--- config.mk ---
export PLATFORM = ihp-sg13g2
export DESIGN_NAME = popcount_accumulator
export DESIGN_NICKNAME = d
export VERILOG_FILES = /design/src/rtl/popcount_accumulator.sv
export SDC_FILE = /design/constraint.sdc
export NUM_CORES = 1
export LEC_CHECK = 0
export ABC_AREA = 0
export BUFFER_PORTS_ARGS = -buffer_cell sg13g2_buf_2
export CAP_MARGIN = 20
export CORE_MARGIN = 25
export CORE_UTILIZATION = 60
export CTS_BUF_LIST = sg13g2_buf_4 sg13g2_buf_8 sg13g2_buf_16
export DETAILED_ROUTE_END_ITERATION = 8
export GPL_TIMING_DRIVEN = 0
export PLACE_DENSITY = 0.89
export SLEW_MARGIN = 40
export SYNTH_ARGS = -nofsm -noshare
export SYNTH_HDL_FRONTEND = slang
export SYNTH_SLANG_ARGS = --single-unit
--- constraint.sdc ---
create_clock -name clk -period 2.4 [get_ports clk]
set_input_delay 0 -clock clk [delete_from_list [all_inputs] [get_ports clk]]
set_output_delay 0 -clock clk [all_outputs]
set_load 0.02 [all_outputs]
--- src/rtl/popcount_accumulator.sv ---
// Windowed accumulator of one-hot population-count codes, Tiny Tapeout pin interface.
// Optional LIVE_SUM_EN: uo_out tracks the running sum while accumulating.
module popcount_accumulator #(
  parameter int WINDOW = 16,
  parameter int SUM_W  = 8
) (
  input  logic       clk,
  input  logic       rst_n,
  input  logic       ena,
  input  logic [7:0] ui_in,
  output logic [7:0] uo_out,
  input  logic [7:0] uio_in,
  output logic [7:0] uio_out,
  output logic [7:0] uio_oe
);

  // state | meaning
  // IDLE  | waiting for start, last result held on uo_out
  // ACCUM | summing valid samples of the current window
  // DONE  | window closed, result and done held until ack/start
  typedef enum logic [1:0] {IDLE, ACCUM, DONE} state_t;

  localparam logic [SUM_W:0] SUM_MAX = {1'b0, {SUM_W{1'b1}}};
  localparam logic [7:0]     LAST    = 8'(WINDOW - 1);

  state_t           state, state_nx;
  logic [SUM_W:0]   acc, acc_nx;
  logic [7:0]       cnt, cnt_nx;
  logic [SUM_W-1:0] result, result_nx;
  logic             err, err_nx;
  logic             sat, sat_nx;

  logic [4:0]       code;
  logic             valid, start, ack;
  logic             legal;
  logic [2:0]       weight;
  logic [SUM_W:0]   sum_raw, sum_sat;
  logic             clip;

  wire unused_pins = &{1'b0, uio_in};

  assign code  = ui_in[4:0];
  assign valid = ui_in[5];
  assign start = ui_in[6];
  assign ack   = ui_in[7];
  assign legal = $onehot(code);

  always_comb begin
    weight = 3'd0;
    case (code)
      5'b00001: weight = 3'd0;
      5'b00010: weight = 3'd1;
      5'b00100: weight = 3'd2;
      5'b01000: weight = 3'd3;
      5'b10000: weight = 3'd4;
      default:  weight = 3'd0;
    endcase
  end

  // Accumulator never exceeds SUM_MAX, so one extra bit is enough to detect the clip.
  assign sum_raw = acc + (SUM_W+1)'(weight);
  assign clip    = (sum_raw > SUM_MAX);
  assign sum_sat = clip ? SUM_MAX : sum_raw;

  always_comb begin
    state_nx  = state;
    acc_nx    = acc;
    cnt_nx    = cnt;
    result_nx = result;
    err_nx    = err;
    sat_nx    = sat;
    case (state)
      IDLE: begin
        if (start) begin
          state_nx = ACCUM;
          acc_nx   = '0;
          cnt_nx   = '0;
          err_nx   = 1'b0;
          sat_nx   = 1'b0;
        end
      end
      ACCUM: begin
        if (start) begin
          acc_nx = '0;
          cnt_nx = '0;
          err_nx = 1'b0;
          sat_nx = 1'b0;
        end else if (valid) begin
          acc_nx = sum_sat;
          cnt_nx = cnt + 8'd1;
          if (clip)   sat_nx = 1'b1;
          if (!legal) err_nx = 1'b1;
          if (cnt == LAST) begin
            state_nx  = DONE;
            result_nx = sum_sat[SUM_W-1:0];
          end
        end
      end
      DONE: begin
        if (start) begin
          state_nx = ACCUM;
          acc_nx   = '0;
          cnt_nx   = '0;
          err_nx   = 1'b0;
          sat_nx   = 1'b0;
        end else if (ack) begin
          state_nx = IDLE;
        end
      end
      default: state_nx = IDLE;
    endcase
  end

  always_ff @(posedge clk) begin
    if (!rst_n) begin
      state  <= IDLE;
      acc    <= '0;
      cnt    <= '0;
      result <= '0;
      err    <= 1'b0;
      sat    <= 1'b0;
    end else if (ena) begin
      state  <= state_nx;
      acc    <= acc_nx;
      cnt    <= cnt_nx;
      result <= result_nx;
      err    <= err_nx;
      sat    <= sat_nx;
    end
  end

`ifdef LIVE_SUM_EN
  assign uo_out = 8'((state == ACCUM) ? acc[SUM_W-1:0] : result);
`else
  assign uo_out = 8'(result);
`endif

  assign uio_out = {4'b0000, sat, (state == ACCUM), err, (state == DONE)};
  assign uio_oe  = 8'h0F;

endmodule

==> results of run 1 <==
==> metal layers <==
layer | GRT usage [%] | part of all wire (%) | routed length [um] | vias up
Metal1 | - | - | - | 929
Metal2 | 16.0 | 55 | 3710 | 776
Metal3 | 8.72 | 41 | 2800 | 49
Metal4 | 0.321 | 3.6 | 246 | 0
Metal5 | 0 | 0 | 0 | -
==> cell families after synthesis <==
group           count (synthesis)  share of synthesized area, %
mux                             2                          1.09
flops                          28                          39.1
simple gates                   97                          26.6
xor+xnor                       12                          4.96
other cells                     2                         0.413
compound gates                 54                          15.8
buf+inv                        41                          12.0
==> sequential cells by signal, indices dropped and copies added, names as in the netlist <==
name    cells
acc         8
cnt         8
uo_out      8
state       2
err         1
sat         1
==> critical path, stage by stage (launching register included) <==
cell      delay, ps
dfrbpq_1        230
nand3b_1        120
nand3b_1        120
a21o_1          140
buf_8            80
buf_1           200
buf_16          130
buf_1           190
a22oi_1         120
o21ai_1         110
==> cell usage after synthesis (4+ instances only) <==
| master | instances | area [um2] |
|---|---|---|
| nand3b_1 | 6 | 76.2 |
| nor2_1 | 20 | 145 |
| xor2_1 | 7 | 102 |
| a21oi_1 | 20 | 181 |
| or2_1 | 4 | 36.3 |
| xnor2_1 | 5 | 72.6 |
| nand4_1 | 5 | 54.4 |
| nor3_1 | 6 | 54.4 |
| nand2b_1 | 6 | 54.4 |
| buf_1 | 18 | 131 |
| buf_8 | 4 | 94.3 |
| a21o_1 | 5 | 63.5 |
| buf_2 | 4 | 36.3 |
| dfrbpq_1 | 28 | 1370 |
| o21ai_1 | 19 | 172 |
| a221oi_1 | 7 | 102 |
| nand2_1 | 13 | 94.3 |
| inv_1 | 13 | 70.8 |
| nand3_1 | 15 | 136 |
==> final cells by class <==
class | count | area (um2)
multi-input cells | 165 | 1700
flip-flops and latches | 28 | 1370
fillers | 264 | 1340
plain buffers | 28 | 352
tie cells | 40 | 290
repair buffers | 30 | 252
clock buffers | 5 | 72.6
inverters | 13 | 70.8
==> power groups by stage <==
stage	clock network, mW	registers [mW]	logic (mW)
floorplan	0	0.642	0.0544
global placement	0	0.643	0.0693
detailed placement	0	0.643	0.0738
CTS	0.179	0.633	0.0740
global route	0.198	0.632	0.0851
finish	0.172	0.634	0.0766
==> final timing paths <==
| kind | from | end | slack (ps) |
|---|---|---|---|
| hold reg to reg | uo_out[5] | uo_out[5] | 300 |
| setup reg to reg | acc[0] | acc[0] | 830 |
| hold / removal | ena | state[0] | 10 |
| setup / recovery | acc[0] | acc[0] | 830 |
==> metrics by stage <==
| step | util, % | instance area (um2) | power, mW | std cells |
|---|---|---|---|---|
| after global routing | 75.5 | 4110 | 0.915 | 309 |
| final | 75.5 | 4110 | 0.883 | 309 |
| after detailed placement | 74.2 | 4040 | 0.717 | 304 |
| after floorplan | - | 3790 | 0.697 | 274 |
| after CTS | 75.5 | 4110 | 0.887 | 309 |
| after global placement | 72.7 | 3960 | 0.712 | 293 |
==> impl_metrics.yaml, run 1 <==
run:
  drv_cap: 0
pwr:
  p_switching_mw: 0.145
  pwr-share-seq_pct: 71.8
  switching_share_pct: 16.4
  peakVddDrop_uv: 2050
  p_clk_share_pct: 19.5
  powerDensity_mw_per_mm2: 215
  comb_power_share_pct: 8.7
  internal_power_mw: 0.737
  cellLeakagePower_nw: 104
clock_network:
  worstSkewPairLatency_ps: 200
  cts_buffers: 5
  cts_tree: "done"
  cts_setup_buffers: 0
  cts_resized: 0
  cts_hold_buf: 0
  h-tree-depth: 2
  clkSlewWorstSetupHoldPaths_ps: 50
  clkSinkCount: 28
  clock_path_buffers: 2
  root_buffer: "buf_4"
die:
  die_y_um: 126
  core_region_area_mm2: 0.00545
  chipWidth_um: 126
  start_util_pct: 64.5
  row_count: 19
  die_area_mm2: 0.0160
  well_tap_count: 0
  io_pins: 43
cells_and_area:
  drive_gt1_share_pct: 14.9
  final_common_cell: "tiehi"
  layout_common_cells: "tiehi, buf_1, dfrbpq_1"
  diodes: 0
  area_growth_pct: 17.1
  final_net_count: 330
timing:
  tns_ps: 0
  rsz0062_at_grt: "false"
  setup_viol_count_final: 0
  min_period_ps: 1570
  fin_ws_ps: 826
  min_period_over_period_pct: 65.6
  slew_headroom_pct: 88.3
  worstMarginPinSlew_ps: 293
  hold_violations: 0
  drv_fanout: 0
  whs_ps: 14.3
  slew_viol_final: 0
  fmax_mhz: 635
  fin_skew_ps: 6.48
synth:
  synth_area_mm2: 0.00351
  yosys_register_bits: 28
  ys_seq_area_share_pct: 39.1
  yosysWarnings: 1
  syn_inst: 236
  syn_avg_cell_area_um2: 14.9
  synth_cell_types: 38
  synth_flop_cell: "dfrbpq_1"
detailed_routing:
  vias: 1754
  via_per_inst: 5.68
  route.detailed.drc: 0
  ant_nets: 0
  dr.pass1.iters: 4
  drt-initial-drc-count: 114
  drt_wl_total_um: 6760
  wl_per_cell_um: 21.9
global_routing:
  antenna_found_initial: 0
  grt.overflow.total: 0
  grt_pass1_vias: 1793
  grt_max_degree: 9
  grt_pass1_wl_um: 11100
  track_usage_pct: 6.04
worst_setup_path:
  rr_worst_depth: 9
  required_ps: 2460
  cp_max_fo: 8
  cp.arrival_ps: 1640
  crit_type: "flip-flop to flip-flop"
  crit_path_start_kind: "flip-flop"
  end_kind: "flip-flop"
hold_path:
  hold_class: "input pin to flip-flop"
  holdPathStages: 3
placement:
  hpwlAfterDp_um: 5450
  place_ws_ps: 801
  gp_congestion: 0.487
  io_buffer_count: 19
run_status:
  status: "finished, final reports clean"
No activity file was read; power rests on OpenSTA's default activity.
==> inputs of run 2 (changes only) <==
--- a/config.mk
+++ b/config.mk
@@ -5,15 +5,15 @@
 export SDC_FILE = /design/constraint.sdc
 export NUM_CORES = 1
 export LEC_CHECK = 0
-export ABC_AREA = 0
+export ABC_AREA = 1
 export BUFFER_PORTS_ARGS = -buffer_cell sg13g2_buf_2
 export CAP_MARGIN = 20
 export CORE_MARGIN = 25
-export CORE_UTILIZATION = 60
+export CORE_UTILIZATION = 49
 export CTS_BUF_LIST = sg13g2_buf_4 sg13g2_buf_8 sg13g2_buf_16
 export DETAILED_ROUTE_END_ITERATION = 8
 export GPL_TIMING_DRIVEN = 0
-export PLACE_DENSITY = 0.89
+export PLACE_DENSITY = 0.79
 export SLEW_MARGIN = 40
 export SYNTH_ARGS = -nofsm -noshare
 export SYNTH_HDL_FRONTEND = slang
==> constraint.sdc (replaced) <==
create_clock -name clk -period 1.3 [get_ports clk]
set_input_delay 0 -clock clk [delete_from_list [all_inputs] [get_ports clk]]
set_output_delay 0 -clock clk [all_outputs]
set_load 0.02 [all_outputs]
==> impl_metrics.yaml, run 2 <==
synth:
  synth_area_mm2: 0.00298
  syn_inst: 221
  ys_top_cells_by_count: "nand2_1, nor2_1, dfrbpq_1"
  ys_seq_area_share_pct: 46.0
  synth_top_area_cell: "dfrbpq_1"
  yosys-top-cells-area: "dfrbpq_1, nand2_1, nor2_1"
  synth_flop_cell: "dfrbpq_1"
  yosysWarnings: 1
  yosys_register_bits: 28
  yosysTopAreaCellShare_pct: 46.0
  syn_avg_cell_area_um2: 13.5
  synth_cell_types: 24
placement:
  place_inst: 285
  gp_congestion: 0.506
  hpwlAfterDp_um: 4380
  placed_area_mm2: 0.00349
  place_ws_ps: -240
  io_buffer_count: 21
hold_path:
  worstHoldEndpoint: "state[0]"
  holdPathStages: 4
  hold_class: "input pin to flip-flop"
  hp-start: "ui_in[7]"
pwr:
  peakVddDrop_uv: 3340
  cellLeakagePower_nw: 137
  total_power_mw: 1.62
  powerDensity_mw_per_mm2: 419
timing:
  tns_ps: 0
  min_period_ps: 1280
  rsz0062_at_grt: "true"
  setup_viol_count_final: 0
  fin_ws_ps: 17.4
  slew_viol_final: 0
  fin_skew_ps: 6.03
  drv_fanout: 0
  worstMarginPinSlew_ps: 412
  slew_headroom_pct: 83.6
  fmax_mhz: 780
  whs_ps: 97.7
  hold_violations: 0
  min_period_over_period_pct: 98.7
global_routing:
  grt.overflow.total: 0
  grt_pass1_wl_um: 9180
  grt_max_degree: 9
  track_usage_pct: 4.99
  antenna_found_initial: 0
  grt_pass1_vias: 1529
detailed_routing:
  ant_nets: 0
  drt_wl_total_um: 5850
  vias: 1536
  drt-initial-drc-count: 70
  wl_per_cell_um: 19.0
  via_per_inst: 4.99
  dr.pass1.iters: 4
  route.detailed.drc: 0
cells_and_area:
  area_growth_pct: 29.8
  fin_cells: 308
  diodes: 0
  fin_area_mm2: 0.00387
  final_common_cell: "buf_1"
  fill_cells: 323
  layout_common_cells: "buf_1, tiehi, nor2_1"
  final_net_count: 329
  drive_gt1_share_pct: 26.6
  fin_util_pct: 66.3
worst_setup_path:
  crit_type: "flip-flop to flip-flop"
  crit_path_start_kind: "flip-flop"
  r2r-end: "acc[5]"
  end_kind: "flip-flop"
  r2r_setup_slack_ps: 20
  cp.arrival_ps: 1360
  required_ps: 1370
  cp_max_fo: 3
  timing.rr.start: "acc[2]"
  rr_worst_depth: 11
run_status:
  status: "finished, final reports clean"
run:
  drv_cap: 0
clock_network:
  cts_buffers: 5
  h-tree-depth: 2
  cts_tree: "done"
  clkSinkCount: 28
  worstSkewPairLatency_ps: 200
  root_buffer: "buf_4"
  clock_path_buffers: 2
  clkSlewWorstSetupHoldPaths_ps: 50
die:
  core_region_area_mm2: 0.00584
  chipWidth_um: 128
  well_tap_count: 0
  row_count: 20
  start_util_pct: 51.1
  die_y_um: 128
  io_pins: 43
  die_area_mm2: 0.0164
[run 2: kinds of logic after synthesis]
group	Yosys count	synth area share, %
xor gates and xnor gates	7	3.40
buffers and inverters	38	8.02
other	2	0.486
DFF	28	46.0
AOI/OAI and AO/OA	31	9.85
and+or+nand+nor	115	32.3
[run 2: power breakdown]
group / internal [mW] / switching, mW
registers: 1.17 / 0.00275
logic: 0.0456 / 0.0872
clock network: 0.142 / 0.176
[run 2: worst max-delay path, stage by stage, from the launching register on]
cell	delay, ps
dfrbpq_2	200
nand3_1	70
nor2b_2	140
nor2b_2	120
nor2b_2	40
nor3_2	110
buf_1	120
buf_1	90
xnor2_1	100
nand2_2	80
nand2_2	40
a21oi_2	60
[run 2: metal layers]
layer   routed length [um]  GRT usage, %  share of wire (%)  up-vias
Metal1                   -             -                  -      855
Metal2                3270          13.5                 56      641
Metal3                2290          7.25                 39       38
Metal4                 281             0                4.8        2
Metal5                  13             0               0.22        -
[run 2: cell type report]
type,count,area (um2),area share [%]
plain buffers,16,116,3.00
clock buffers,5,72.6,1.87
multi-input cells,153,1490,38.4
tie cells,40,290,7.49
flip-flops and latches,28,1380,35.6
inverters,22,132,3.42
repair buffers,44,397,10.3
[run 2: timing repair]
action                                 4_1_cts  5_1_grt
pin swaps                                    3       14
resized for setup                            7       38
setup buffers                                9        8
gates cloned                                 0        0
hold buffers                                 1        0
setup endpoints to repair                   18       20
endpoints found under the hold margin        2        0
[run 2: worst max path at each step]
stage,start,to,cells after the start
final,acc[2],acc[5],11
after global routing,acc[2],sat,10
after CTS,acc[0],acc[2],11
after detailed placement,state[0],cnt[7],13
after global placement,ui_in[2],acc[2],12
after floorplan,acc[0],acc[6],10
==> inputs of run 3 (changes only) <==
--- a/config.mk
+++ b/config.mk
@@ -9,11 +9,12 @@
 export BUFFER_PORTS_ARGS = -buffer_cell sg13g2_buf_2
 export CAP_MARGIN = 20
 export CORE_MARGIN = 25
-export CORE_UTILIZATION = 49
+export CORE_UTILIZATION = 45
 export CTS_BUF_LIST = sg13g2_buf_4 sg13g2_buf_8 sg13g2_buf_16
 export DETAILED_ROUTE_END_ITERATION = 8
+export GPL_ROUTABILITY_DRIVEN = 0
 export GPL_TIMING_DRIVEN = 0
-export PLACE_DENSITY = 0.79
+export PLACE_DENSITY = 0.74
 export SLEW_MARGIN = 40
 export SYNTH_ARGS = -nofsm -noshare
 export SYNTH_HDL_FRONTEND = slang
==> impl_metrics.yaml, run 3 (synthesis results as in run 2) <==
timing:
  whs_ps: 96.8
  hold_violations: 0
  rsz0062_at_grt: "true"
  drv_fanout: 0
  fmax_mhz: 807
  fin_skew_ps: 3.30
  min_period_ps: 1240
  tns_ps: 0
  min_period_over_period_pct: 95.3
  slew_headroom_pct: 92.6
  setup_viol_count_final: 0
  slew_viol_final: 0
  worstMarginPinSlew_ps: 186
detailed_routing:
  drt_wl_total_um: 5660
  dr.pass1.iters: 4
  metal3_length_um: 2300
  wl_metal2_um: 3280
  route.detailed.drc: 0
  dr_wl_metal4_um: 81
  drt-initial-drc-count: 69
  via_per_inst: 4.90
  vias: 1525
  wl_per_cell_um: 18.2
  ant_nets: 0
pwr:
  cellLeakagePower_nw: 172
  total_power_mw: 1.62
  powerDensity_mw_per_mm2: 422
  peakVddDrop_uv: 3090
worst_setup_path:
  r2r-end: "acc[5]"
  crit_start: "acc[0]"
  cp.arrival_ps: 1310
  r2r_setup_slack_ps: 60
  required_ps: 1370
  end_kind: "flip-flop"
  crit_type: "flip-flop to flip-flop"
  timing.rr.start: "acc[0]"
  cp_max_fo: 7
  rr_worst_depth: 11
  crit_path_start_kind: "flip-flop"
hold_path:
  holdPathStages: 4
  worstHoldEndpoint: "state[0]"
  hold_class: "input pin to flip-flop"
  hp-start: "ui_in[7]"
clock_network:
  worstSkewPairLatency_ps: 190
  cts_buffers: 5
  h-tree-depth: 2
  clkSlewWorstSetupHoldPaths_ps: 50
  cts_tree: "done"
  root_buffer: "buf_4"
  clock_path_buffers: 2
  clkSinkCount: 28
global_routing:
  top_usage_layer: "Metal2"
  grt_pass1_wl_um: 8520
  grt_util_metal3_pct: 6.75
  antenna_found_initial: 0
  grt_max_degree: 9
  gr-usage-metal2_pct: 10.8
  grt_pass1_vias: 1450
  gr-usage-metal4_pct: 0
  grt.overflow.total: 0
  track_usage_pct: 4.28
run:
  drv_cap: 0
cells_and_area:
  final_common_cell: "buf_1"
  final_net_count: 332
  drive_gt1_share_pct: 21.2
  diodes: 0
  fin_cells: 311
  layout_common_cells: "buf_1, nor2_1, tiehi"
  area_growth_pct: 28.5
run_status:
  status: "finished, final reports clean"
die:
  row_count: 21
  die_y_um: 131
  chipWidth_um: 131
  io_pins: 43
  well_tap_count: 0
  start_util_pct: 46.6
  die_area_mm2: 0.0173
  core_region_area_mm2: 0.00640
placement:
  hpwlAfterDp_um: 4360
  place_inst: 285
  io_buffer_count: 21
run 3: cell count changes in the layout (fill, tap and decap cells not counted), moves of 2 or more:
cell     change
nor2_2       -6
inv_2        +2
a21oi_1      +5
nand2_1      +7
a21oi_2      -5
nand2_2      -7
buf_1        +2
nor2_1       +6
run 3: worst max path at each step:
stage                      endpoint  slack, ps  cells after the start
after floorplan              acc[6]         50                     10
final                        acc[5]         60                     11
after CTS                    acc[0]          6                     11
after global routing      uo_out[0]        -50                      8
after global placement       acc[0]       -180                     12
after detailed placement     acc[0]       -230                     12
run 3: final cells by class:
cell class	count	area, um2
fillers	378	2570
multi-input cells	153	1410
flip-flops and latches	28	1380
repair buffers	47	435
tie cells	40	290
inverters	22	131
plain buffers	16	116
clock buffers	5	72.6
run 3: metrics by stage:
step,worst slack (ps),util [%],instance area (um2)
after global placement,-177,53.9,3450
after CTS,5.62,57.5,3680
after global routing,-51.1,59.9,3840
final,61.5,59.9,3840
after floorplan,50.8,-,3260
after detailed placement,-230,54.5,3490
run 3: power by group:
part	internal [mW]	total, mW	switching, mW
Clock	0.142	0.311	0.168
Sequential	1.17	1.17	0.00284
Combinational	0.0479	0.135	0.0872
Total	1.36	1.62	0.258
run 3: worst max-delay path, cell delays in order (launching register included):
cell and delay, ps:
dfrbpq_2 200, inv_2 30, nor3_2 120, a21oi_2 100, nor2b_2 60, nor2b_2 50
nor3_2 110, nand4_1 130, buf_4 140, nand2_2 50, nand2_1 60, a21oi_1 70
run 3: metal layers:
metal	share of wire (%)	vias to the layer above
Metal5	0	-
Metal4	1.4	0
Metal3	41	20
Metal2	58	647
Metal1	-	858
run 3: repair_timing:
action | in CTS | in global routing
setup endpoints to repair | 18 | 22
hold endpoints to repair | 1 | 0
resized for setup | 7 | 20
hold buffers | 1 | 0
setup buffers | 10 | 11
pin swaps | 3 | 12
